$ cat config.mk
export PLATFORM = ihp-sg13g2
export DESIGN_NAME = result_byte_scanner
export DESIGN_NICKNAME = d
export VERILOG_FILES = /design/src/rtl/result_byte_scanner.sv
export SDC_FILE = /design/constraint.sdc
export NUM_CORES = 1
export LEC_CHECK = 0
export BUFFER_PORTS_ARGS = -buffer_cell sg13g2_buf_2
export CAP_MARGIN = 25
export CORE_MARGIN = 18
export CORE_UTILIZATION = 30
export CTS_BUF_LIST = sg13g2_buf_4
export DETAILED_ROUTE_END_ITERATION = 10
export PLACE_DENSITY = 0.45
export SYNTH_ARGS = -nofsm -noshare
export SYNTH_HDL_FRONTEND = slang
export SYNTH_SLANG_ARGS = --single-unit
$ cat constraint.sdc
create_clock -name clk -period 3.2 [get_ports clk]
set_input_delay 0 -clock clk [delete_from_list [all_inputs] [get_ports clk]]
set_output_delay 0 -clock clk [all_outputs]
set_load 0.005 [all_outputs]
$ cat src/rtl/result_byte_scanner.sv
// Latches each FP32 adder result and shows one byte at a time, MSB first.
// A debounced push-button steps the displayed byte; new_flag marks an unviewed result.
module result_byte_scanner #(
  parameter int unsigned DEBOUNCE_CYCLES = 16
) (
  input  logic        clk,
  input  logic        rst,
  input  logic        btn,
  input  logic [31:0] result,
  input  logic        result_valid,
  output logic [7:0]  byte_out,
  output logic [1:0]  byte_idx,
  output logic        new_flag
);

  typedef enum logic {
    STABLE_LOW  = 1'b0,
    STABLE_HIGH = 1'b1
  } deb_state_t;

  localparam logic [15:0] CNT_LAST = 16'(DEBOUNCE_CYCLES - 1);

  logic        r_s1;
  logic        r_s2;
  deb_state_t  r_state;
  deb_state_t  w_next_state;
  logic [15:0] r_cnt;
  logic [15:0] w_next_cnt;
  logic        r_stable_d;
  logic        w_stable;
  logic        w_step;
  logic [31:0] r_hold;
  logic [1:0]  r_idx;
  logic        r_new;
  logic [7:0]  w_byte;

  // Two-flop synchronizer for the asynchronous button.
  always_ff @(posedge clk or posedge rst) begin
    if (rst) begin
      r_s1 <= 1'b0;
      r_s2 <= 1'b0;
    end else begin
      r_s1 <= btn;
      r_s2 <= r_s1;
    end
  end

  // Debouncer state, disagreement counter and delayed copy for edge detection.
  always_ff @(posedge clk or posedge rst) begin
    if (rst) begin
      r_state    <= STABLE_LOW;
      r_cnt      <= 16'd0;
      r_stable_d <= 1'b0;
    end else begin
      r_state    <= w_next_state;
      r_cnt      <= w_next_cnt;
      r_stable_d <= w_stable;
    end
  end

  // Debouncer next state: flip only after DEBOUNCE_CYCLES consecutive disagreements.
  always_comb begin
    w_next_state = r_state;
    w_next_cnt   = 16'd0;
    case (r_state)
      STABLE_LOW: begin
        if (!r_s2) begin
          w_next_cnt = 16'd0;
        end else if (r_cnt == CNT_LAST) begin
          w_next_state = STABLE_HIGH;
          w_next_cnt   = 16'd0;
        end else begin
          w_next_cnt = r_cnt + 16'd1;
        end
      end
      STABLE_HIGH: begin
        if (r_s2) begin
          w_next_cnt = 16'd0;
        end else if (r_cnt == CNT_LAST) begin
          w_next_state = STABLE_LOW;
          w_next_cnt   = 16'd0;
        end else begin
          w_next_cnt = r_cnt + 16'd1;
        end
      end
      default: begin
        w_next_state = STABLE_LOW;
        w_next_cnt   = 16'd0;
      end
    endcase
  end

  assign w_stable = (r_state == STABLE_HIGH);
  // Press edge only; a release never steps.
  assign w_step   = w_stable & ~r_stable_d;

  // Capture wins over a coincident step so a fresh result is never skipped.
  always_ff @(posedge clk or posedge rst) begin
    if (rst) begin
      r_hold <= 32'h0000_0000;
      r_idx  <= 2'd3;
      r_new  <= 1'b0;
    end else if (result_valid) begin
      r_hold <= result;
      r_idx  <= 2'd3;
      r_new  <= 1'b1;
    end else if (w_step) begin
      r_idx  <= r_idx - 2'd1;
      r_new  <= 1'b0;
    end else begin
      r_hold <= r_hold;
      r_idx  <= r_idx;
      r_new  <= r_new;
    end
  end

  // Byte select straight from registered state, no extra pipeline stage.
  always_comb begin
    w_byte = 8'h00;
    case (r_idx)
      2'd3:    w_byte = r_hold[31:24];
      2'd2:    w_byte = r_hold[23:16];
      2'd1:    w_byte = r_hold[15:8];
      2'd0:    w_byte = r_hold[7:0];
      default: w_byte = 8'h00;
    endcase
  end

  assign byte_out = w_byte;
  assign byte_idx = r_idx;
  assign new_flag = r_new;

endmodule

# Yosys cells after proc, flatten, opt, wreduce, memory -nomap -nowiden

Index checks and enable logic that the tools add are counted.

Flip-flop bits (word level): 55
Latch bits: 0
Memory bits (writable): 0
Bits in read-only memories: 0
Bits of input ports: 36
Output and inout bits: 11
Word-level logic and storage cells: 33
Memories: 0

Add/sub/neg operators: 2
Multiply operators: 0
Divide/modulo/power cells: 0
Order comparisons: 0
Equality and inequality tests: 4
Shifts and indexed selects: 0
Multiplexer cells: 14
Bitwise gates (word level): 3
Reductions and logical operators: 2

Operators by type and width:

| cell                                                                    | count |
|---|---|
| 16-bit 2-to-1 mux                                                       | 3 |
| 16-bit one-hot mux with 2 select lines                                  | 1 |
| 8-bit one-hot mux with 4 select lines                                   | 1 |
| 16-bit by 1-bit adder with 16-bit output (second input constant)        | 1 |
| 16-bit by 4-bit equality test with 1-bit output (second input constant) | 1 |
| 1-bit 2-to-1 mux                                                        | 6 |
| 2-bit equality test (second input constant)                             | 2 |
| 2-bit 2-to-1 mux                                                        | 2 |
| 2-bit by 1-bit equality test with 1-bit output (second input constant)  | 1 |
| 2-bit zero test                                                         | 1 |
| 1-bit NOT                                                               | 2 |
| 1-bit one-hot mux with 2 select lines                                   | 1 |
| 2-bit nonzero test                                                      | 1 |
| 2-bit by 1-bit subtractor with 2-bit output (second input constant)     | 1 |
| 1-bit AND                                                               | 1 |

# Longest topological paths before layout

Gate-level depths: netlist of the first run.

Depth after elaboration: 4
Gate-level depth with buffers: 4
Mapped depth without buffers: 3

# Worst setup path after synthesis of the first run

Ideal clock, no wire load.

Path type: flip-flop to flip-flop
Start: reg r_cnt[0]
End: reg r_cnt[10]
Setup time: 0.122 ns
Arrival time: 0.874 ns
Required time: 3.078 ns
Setup slack: 2.205 ns
Cell stages (with the launch flop): 5
Path buffers: 1
Clock period less this slack: 0.995 ns
Cells stage by stage: dfrbpq_1 nand4_1 buf_4 nor4_2 mux2_1

Cells in the longest elaborated chain, start to end: 4
Elaborated cells between the ends (all ways): 6
Those cells by class: add/sub (1); eq/ne (1); mux (4)

Ends and longest elaborated chain:

| item                                                                                                        | RTL line | source |
|---|---|---|
| start, declared                                                                                             | 27       | `logic [15:0] r_cnt;` |
| start signal, assigned                                                                                      | 56       | `r_cnt <= w_next_cnt;` |
| 16-bit by 1-bit adder with 16-bit output or 16-bit by 4-bit equality test with 1-bit output (tied branches) | --       |  |
| 16-bit 2-to-1 mux (*)                                                                                       | 69, 79   |  |
| 16-bit 2-to-1 mux (on tied branches)                                                                        | 77, 67   |  |
| 16-bit one-hot mux with 2 select lines (*)                                                                  | 65       | `case (r_state)` |
| net w_next_cnt[10]                                                                                          | 28       | `logic [15:0] w_next_cnt;` |

The timed path passes the listed nets; every way through them passes the cells marked *.
A chain may end at the register's enable or synchronous reset.

# Worst setup path in the final report of the first run

Start: reg r_cnt[0]
End: reg r_cnt[13]

The elaborated chain is that of the path after synthesis.

==> results of run 1 <==
[kinds of logic (layout without fill, tap and decap cells)]
| logic type | Yosys count | in the layout |
|---|---|---|
| AO/OA/AOI/OAI | 8 | 8 |
| XOR/XNOR | 6 | 6 |
| buffers and inverters | 18 | 116 |
| flip-flops | 55 | 55 |
| multiplexers | 49 | 49 |
| AND/OR/NAND/NOR | 53 | 53 |
[final timing paths]
path	slack [ns]	endpoint
max	1.86	r_cnt[13]
min	0.07	r_hold[14]
max reg2reg	1.86	r_cnt[13]
min reg2reg	0.20	r_s2
max in group asynchronous	2.35	r_cnt[0]
min in group asynchronous	0.09	r_hold[12]
[worst reg2reg max path, stage delays in order, from the launching register on]
cell and delay (ns):
dfrbpq_1 0.24, nand4_1 0.30, buf_1 0.23, nor4_1 0.25, mux2_1 0.21
[metal layers]
layer / vias up / global-route usage [%]
Metal1: 932 / -
Metal2: 785 / 10.66
Metal3: 5 / 7.335
Metal4: 0 / 0
Metal5: - / 0
[through the flow]
stage	power, W	setup WS [ns]
after floorplan	0.001038	2.029
after global placement	0.001076	1.950
after detailed placement	0.001076	1.892
after CTS	0.001344	1.879
after global routing	0.001380	1.763
final	0.001329	1.857
[sequential cells by signal, summed over array words and instances, names as in the netlist]
name and cells:
byte_idx 2, new_flag 1, r_cnt 16, r_hold 32
r_s1 1, r_s2 1, r_stable_d 1, r_state 1
[cell usage in the layout, fill, tap and decap left out]
master,n
a21o_1,1
a21oi_1,3
and4_1,1
buf_1,18
buf_2,46
buf_4,9
dfrbpq_1,55
dlygate4sd3_1,33
inv_1,10
mux2_1,41
mux4_1,8
nand2_1,3
nand3_1,4
nand3b_1,3
nand4_1,5
nor2_1,16
nor2b_1,7
nor3_1,5
nor4_1,6
nor4_2,2
o21ai_1,4
or3_2,1
xnor2_1,4
xor2_1,2
[power groups by stage]
stage | Sequential [W] | Clock [W] | Combinational, W
final | 0.000978 | 0.000243 | 0.000108
after detailed placement | 0.000990 | 0 | 0.0000854
after global placement | 0.000990 | 0 | 0.0000860
after global routing | 0.000980 | 0.000281 | 0.000119
after CTS | 0.000978 | 0.000255 | 0.000111
after floorplan | 0.000986 | 0 | 0.0000518
[area by class of cell]
cell class,count,area [um2]
Clock inverter,1,5.443
Fill cell,909,9114
Sequential cell,55,2694
Multi-Input combinational cell,116,1725
Inverter,9,48.99
Timing Repair Buffer,97,1087
Clock buffer,9,130.6
[repair_timing]
| item | 4_1_cts | 5_1_grt |
|---|---|---|
| endpoints found under the hold margin | 33 | 0 |
| gates resized for setup | 0 | 0 |
| setup buffers | 0 | 0 |
| hold buffers | 33 | 0 |
==> impl_metrics.tcl, run 1 <==
set metrics [dict create \
    yosys.area_share.simple_pct 11.30 \
    start_util_pct 30.69 \
    ant_nets 0 \
    grt_usage_pct 4.402 \
    clk_latency_ns 0.23 \
    highest_layer "Metal4" \
    end_kind "register" \
    core_um2 14810 \
    finalNonFillerCells 287 \
    hold_class "in -> reg" \
    required_ns 3.32 \
    syn_avg_cell_area_um2 24.04 \
    muxShareOfSynthArea_pct 23.08 \
    crit_arrival_ns 1.46 \
    synth_top_area_share_pct 59.31 \
    timing.final.crit_share_pct 41.96 \
    cts_root_buf "buf_4" \
    r2r_cells 4 \
    fanout_violations 0 \
    total_leakage_power_nw 604.4 \
    viasPerCell 6.000 \
    sequentialPowerShare_pct 73.6 \
    power.switching_w 0.0001879 \
    htree_levels 3 \
    ys_seq_area_share_pct 59.31 \
    final_area_um2 5692 \
    dpl_cell_area_um2 5017 \
    yosysMostFrequentCell "dfrbpq_1" \
    grt_pass1_wl_um 12600 \
    fmax_mhz 744.8 \
    finalHoldWorstSlack_ns 0.07421 \
    drive_gt1_share_pct 20.21 \
    gp_congestion 0.4877 \
    io_buffers 46 \
    min_period_ns 1.343 \
    rsz0062_at_grt "no" \
    synth-xor-area-share_pct 1.917 \
    die_h_um 159.1 \
    p_per_area_nw_per_um2 233.5 \
    tightest_slew_ns 0.3390 \
    clk_pin_slew_ns 0.05 \
    drc 0 \
    nets 324 \
    path_cells "nand4_1 -> buf_1 -> nor4_1 -> mux2_1" \
    cp-startpoint "r_cnt[0]" \
    synthFlopType "dfrbpq_1" \
    setup_tns_ns 0 \
    grt_pass1_vias 1963 \
    switching_share_pct 14.14 \
    critPathBufInv 1 \
    tap_cells 0 \
    synth_area_leaders "dfrbpq_1 (59%), mux2_1 (16%), mux4_1 (6.7%), nor2_1 (2.6%), nor4_1 (1.4%)" \
    hp-start "result_valid" \
    cts.path.max_buffers 2 \
    dr_wl_metal3_um 3711 \
    die_w_um 159.1 \
    yosysWarnings 1 \
    cts_tree "done" \
    hold_path_depth 2 \
    synth-seq-cells 55 \
    power.share.clock_pct 18.3 \
    grt_max_degree 9 \
    cts.sinks 55 \
    crit_type "reg -> reg" \
    synth_common_cells "dfrbpq_1 (55), mux2_1 (41), nor2_1 (16)" \
    cpPeakStageDelay_ns 0.30 \
    synth.distinct_cells 23 \
    io_pins 47 \
    comb_power_share_pct 8.2 \
    wl_per_cell_um 27.24 \
    cts_inserted_buffers 9 \
    critPathMaxFanout 8 \
    peakVddDrop_mv 2.268 \
    synth_compound_area_share_pct 1.677 \
    cp-start-kind "register" \
    row_count 32 \
    vias 1722 \
    setup_viol 0 \
    hold_violations 0 \
    drv_slew 0 \
    drt-metal2-wl_um 4062 \
    first_pass_iters 4 \
    critPathSlowestCell "nand4_1" \
    n_antenna_cell 0 \
    antenna_found_initial 0 \
    yosysTopAreaCell "dfrbpq_1" \
    drv_cap 0 \
    dr.first_iter.drc_count 44 \
    dp_cells 244 \
    fin_skew_ns 0.003269 \
    run_status "complete, no violations" \
    crit_cells 4 \
    r2r_start "r_cnt[0]" \
    netlist_area_um2 4543 \
    wl_metal4_um 45 \
    cp_top_family "simple AND/OR/NAND/NOR gates" \
    drt-total-wl_um 7819 \
    detailed_place_hpwl_um 5952 \
    area_delta_synth_final_pct 25.28 \
    p_int_w 0.001141 \
    syn-num-nets 225 \
    grt_overflow 0 \
    utilization_pct 38.44 \
    max_slew_margin_pct 86.48 \
    syn_inst 189 \
    die_area_um2 25300 \
    synth_comb_area_leader "multiplexers" \
]
Note: power is estimated with default switching activity, not from simulation.
==> run 2: changes to the inputs <==
PLACE_DENSITY = 0.46   (was 0.45)
clock period = 1.2 ns   (was 3.2 ns; I/O delays follow)
==> run 2 against run 1 <==
Net effect: critical path depth is 1 higher; final cell count is 2.8% higher; sequential cell count stayed put; highest routed layer unchanged; largest cell class unchanged; routed wire length is 1.9% lower; maximum frequency is 26% higher; non-clock buffer count is 8 higher; setup slack worse by 1.7 ns; sequential share of layout area is 0.90 points lower; worst hold slack worse by 0.015 ns; global-route usage hardly changed.
==> impl_metrics.tcl, run 2 (synthesis results as in run 1) <==
set metrics [dict create \
    run_status "complete, no violations" \
    dr.first_iter.drc_count 60 \
    fillerInstances 890 \
    sequentialPowerShare_pct 73.1 \
    gp_congestion 0.4834 \
    cts.sinks 55 \
    switching_share_pct 14.48 \
    setup_viol 0 \
    use_metal3_pct 7.552 \
    largest_reg_flops 32 \
    grt-busiest-layer "Metal2" \
    peakVddDrop_mv 8.521 \
    drt-total-wl_um 7670 \
    wl_per_cell_um 26.00 \
    die_area_um2 25300 \
    dr_wl_metal3_um 3635 \
    cts_root_buf "buf_4" \
    grt_pass1_wl_um 12710 \
    clk_pin_slew_ns 0.05 \
    fmax_mhz 941.8 \
    use_metal4_pct 0 \
    power.share.clock_pct 18.6 \
    cp-start-kind "register" \
    p_per_area_nw_per_um2 614.7 \
    grt_usage_pct 4.356 \
    min_period_ns 1.062 \
    comb_power_share_pct 8.4 \
    layout_common_cells "dfrbpq_1 (55), buf_2 (50), mux2_1 (41)" \
    crit_arrival_ns 1.18 \
    grt_pass1_vias 2025 \
    regMostFlops "r_hold" \
    crit_type "reg -> reg" \
    io_pins 47 \
    final_area_um2 5802 \
    core_um2 14810 \
    cts_inserted_buffers 9 \
    dpl_cell_area_um2 5122 \
    tap_cells 0 \
    hold_violations 0 \
    detailed_place_hpwl_um 5657 \
    start_util_pct 30.69 \
    drv_slew 0 \
    final_common_cell "dfrbpq_1" \
    clk_latency_ns 0.23 \
    antenna_found_initial 0 \
    drt-metal2-wl_um 4018 \
    grtUsagemetal2_pct 10.16 \
    first_pass_iters 4 \
    tightest_slew_ns 0.2602 \
    htree_levels 3 \
    drc 0 \
    vias 1757 \
    rsz0062_at_grt "no" \
    cts_tree "done" \
    n_antenna_cell 0 \
    timing.final.crit_share_pct 88.48 \
    die_w_um 159.1 \
    drive_gt1_share_pct 22.71 \
    grt_max_degree 9 \
    critPathMaxFanout 8 \
    fin_skew_ns 0.004008 \
    die_h_um 159.1 \
    max_slew_margin_pct 89.62 \
    nets 332 \
    grt_overflow 0 \
    fanout_violations 0 \
    total_leakage_power_nw 603.5 \
    hold_class "in -> reg" \
    row_count 32 \
    area_delta_synth_final_pct 27.72 \
    wl_metal4_um 17 \
    viasPerCell 5.956 \
    power.switching_w 0.0005163 \
    required_ns 1.32 \
    ant_nets 0 \
    end_kind "register" \
    setup_tns_ns 0 \
    cts.path.max_buffers 2 \
    p_int_w 0.003050 \
    io_buffers 46 \
    drv_cap 0 \
]
==> run 2: cell count changes in the layout (fill, tap and decap cells not counted), sizes merged <==
cell / previous run / this run
buf: 73 / 81
==> run 2: final cells by class <==
class	instances	area, um2	share of cell area [%]
Inverter	9	48.99	0.8443
Multi-Input combinational cell	116	1725	29.74
Clock buffer	9	130.6	2.251
Sequential cell	55	2694	46.44
Clock inverter	1	5.443	0.09381
Timing Repair Buffer	105	1198	20.64
==> run 2: layer usage <==
layer | up-vias | share of wire, %
Metal1 | 949 | -
Metal2 | 804 | 52
Metal3 | 4 | 47
Metal4 | 0 | 0.22
Metal5 | - | 0
==> run 2: final timing paths <==
kind	cells past startpoint	endpoint	start	slack, ns
max	5	r_cnt[8]	r_cnt[0]	0.14
min	2	r_hold[10]	result_valid	0.06
max reg2reg	5	r_cnt[8]	r_cnt[0]	0.14
min reg2reg	0	r_s2	r_s1	0.20
max in group asynchronous	4	r_hold[13]	rst	0.73
min in group asynchronous	2	r_cnt[14]	rst	0.11
==> run 2: power by group through the flow <==
stage | Clock (W) | Combinational, W | Sequential (W)
CTS | 0.000695 | 0.000304 | 0.00261
global placement | 0 | 0.000238 | 0.00264
floorplan | 0 | 0.000138 | 0.00263
global route | 0.000762 | 0.000328 | 0.00261
finish | 0.000663 | 0.000298 | 0.00261
detailed placement | 0 | 0.000236 | 0.00264
==> run 2: repair_timing <==
action / in CTS / in global routing
hold buffers: 33 / 0
endpoints found under the setup margin: 0 / 6
gates resized for setup: 0 / 1
hold endpoints to repair: 33 / 0
setup buffers: 0 / 0
==> run 2: critical path, cell delays in order, from the launching register on <==
cell,delay (ns)
dfrbpq_1,0.24
nand4_1,0.14
buf_4,0.13
buf_1,0.12
nor3_1,0.14
mux2_1,0.18
==> run 2: per-stage QoR <==
| step | hold WS (ns) | power, W | worst slack, ns | util [%] | instances |
|---|---|---|---|---|---|
| global route | 0.02872 | 0.003702 | 0.04848 | 39.19 | 295 |
| global placement | 0.09257 | 0.002877 | 0.1694 | 34.60 | 252 |
| finish | 0.05872 | 0.003567 | 0.1382 | 39.19 | 295 |
| detailed placement | 0.09113 | 0.002876 | 0.1501 | 34.60 | 252 |
| CTS | 0.04800 | 0.003605 | 0.06109 | 39.15 | 295 |
| floorplan | 0.03223 | 0.002767 | 0.02855 | - | 189 |
==> run 3: changes to the inputs <==
CORE_ASPECT_RATIO = 1.5   (was not set)
==> run 3 against run 2 <==
Net effect: die area is 0.72% higher; sequential power hardly changed; combinational power is 2% higher; worst hold slack better by 0.058 ns; clock power hardly changed; sequential share of layout area is 0.32 points lower; highest routed layer unchanged.
==> impl_metrics.tcl, run 3 (synthesis results as in run 1) <==
set metrics [dict create \
    run_status "complete, no violations" \
    row_count 39 \
    tap_cells 0 \
    crit_arrival_ns 1.20 \
    first_pass_iters 4 \
    cts.sinks 55 \
    drv_cap 0 \
    crit_type "reg -> reg" \
    antenna_found_initial 0 \
    cts.path.max_buffers 2 \
    wl_per_cell_um 26.58 \
    cts_tree "done" \
    ant_nets 0 \
    largest_reg_flops 32 \
    drt-metal2-wl_um 4441 \
    drc 0 \
    utilization_pct 39.69 \
    grt_max_degree 9 \
    io_pins 47 \
    critPathMaxFanout 8 \
    die_w_um 136.5 \
    n_antenna_cell 0 \
    fin_skew_ns 0.005303 \
    peakVddDrop_mv 3.374 \
    drv_slew 0 \
    end_kind "register" \
    dr.first_iter.drc_count 66 \
    total_leakage_power_nw 594.0 \
    fillerInstances 889 \
    timing.final.crit_share_pct 89.44 \
    grt_pass1_wl_um 12740 \
    final_common_cell "dfrbpq_1" \
    core_um2 14720 \
    die_area_um2 25480 \
    rsz0062_at_grt "no" \
    detailed_place_hpwl_um 5934 \
    grt_overflow 0 \
    setup_viol 0 \
    cts_setup_buffers 0 \
    layout_common_cells "dfrbpq_1 (55), buf_2 (49), mux2_1 (41)" \
    p_per_area_nw_per_um2 611.4 \
    setup_tns_ns 0 \
    required_ns 1.33 \
    clk_pin_slew_ns 0.05 \
    clk_latency_ns 0.24 \
    hold_class "in -> async" \
    nets 335 \
    gp_congestion 0.4484 \
    drt-total-wl_um 7921 \
    cp-start-kind "register" \
    grt_pass1_vias 1946 \
    start_util_pct 30.87 \
    total_power_w 0.003572 \
    area_delta_synth_final_pct 28.59 \
    tightest_slew_ns 0.3471 \
    htree_levels 3 \
    wl_metal4_um 38 \
    max_slew_margin_pct 86.16 \
    viasPerCell 5.795 \
    cts_inserted_buffers 9 \
    regMostFlops "r_hold" \
    vias 1727 \
    fanout_violations 0 \
    die_h_um 186.7 \
    dr_wl_metal3_um 3442 \
    drive_gt1_share_pct 21.81 \
    min_period_ns 1.073 \
    grt_usage_pct 4.610 \
    hold_violations 0 \
    fmax_mhz 931.7 \
    io_buffers 46 \
    cts_root_buf "buf_4" \
    finalHoldWorstSlack_ns 0.1165 \
]
==> run 3: stage by stage <==
stage	area [um2]	std cells	setup slack, ns
finish	5842	298	0.1267
global route	5842	298	0.03367
CTS	5842	298	0.1250
detailed placement	5167	255	0.1332
global placement	5167	255	0.1596
floorplan	4543	189	0.02855
==> run 3: what timing repair did <==
item / in CTS / in global routing
endpoints found under the hold margin: 33 / 0
hold buffers: 33 / 0
resized for setup: 0 / 0
==> run 3: cell type report <==
class	count	area, um2	area share, %
timing repair buffer	108	1237	21.18
multi-input combinational	116	1725	29.53
clock buffer	9	130.6	2.236
clock inverter	1	5.443	0.09317
inverter	9	48.99	0.8385
sequential	55	2694	46.12
==> run 3: path summary, 6_finish.rpt <==
path	start	end	slack [ns]	cells past startpoint
worst min-delay path	rst	r_cnt[8]	0.12	2
max in group asynchronous	rst	r_hold[24]	0.72	4
worst min register to register	r_s1	r_s2	0.20	0
min in group clk	result_valid	r_hold[21]	0.16	3
worst max-delay path	r_cnt[1]	r_cnt[12]	0.13	5
worst max register to register	r_cnt[1]	r_cnt[12]	0.13	5
==> run 3: where the power goes <==
| group | total [W] | internal (W) | switching [W] |
|---|---|---|---|
| clock | 0.000663 | 0.000279 | 0.000383 |
| combinational | 0.000305 | 0.000207 | 0.0000980 |
| sequential | 0.00260 | 0.00257 | 0.0000369 |
| total | 0.00357 | 0.00305 | 0.000518 |
==> run 3: worst max-delay path, stage by stage (launching register included) <==
cell	delay [ns]
dfrbpq_1	0.23
nand4_1	0.13
buf_2	0.14
buf_1	0.13
nor4_2	0.15
mux2_1	0.18
==> run 3: metal layers <==
| layer | track usage (%) | vias to the layer above | part of all wire [%] |
|---|---|---|---|
| Metal5 | 0 | - | 0 |
| Metal4 | 0 | 0 | 0.48 |
| Metal3 | 7.324 | 10 | 43 |
| Metal2 | 11.54 | 761 | 56 |
| Metal1 | - | 956 | - |
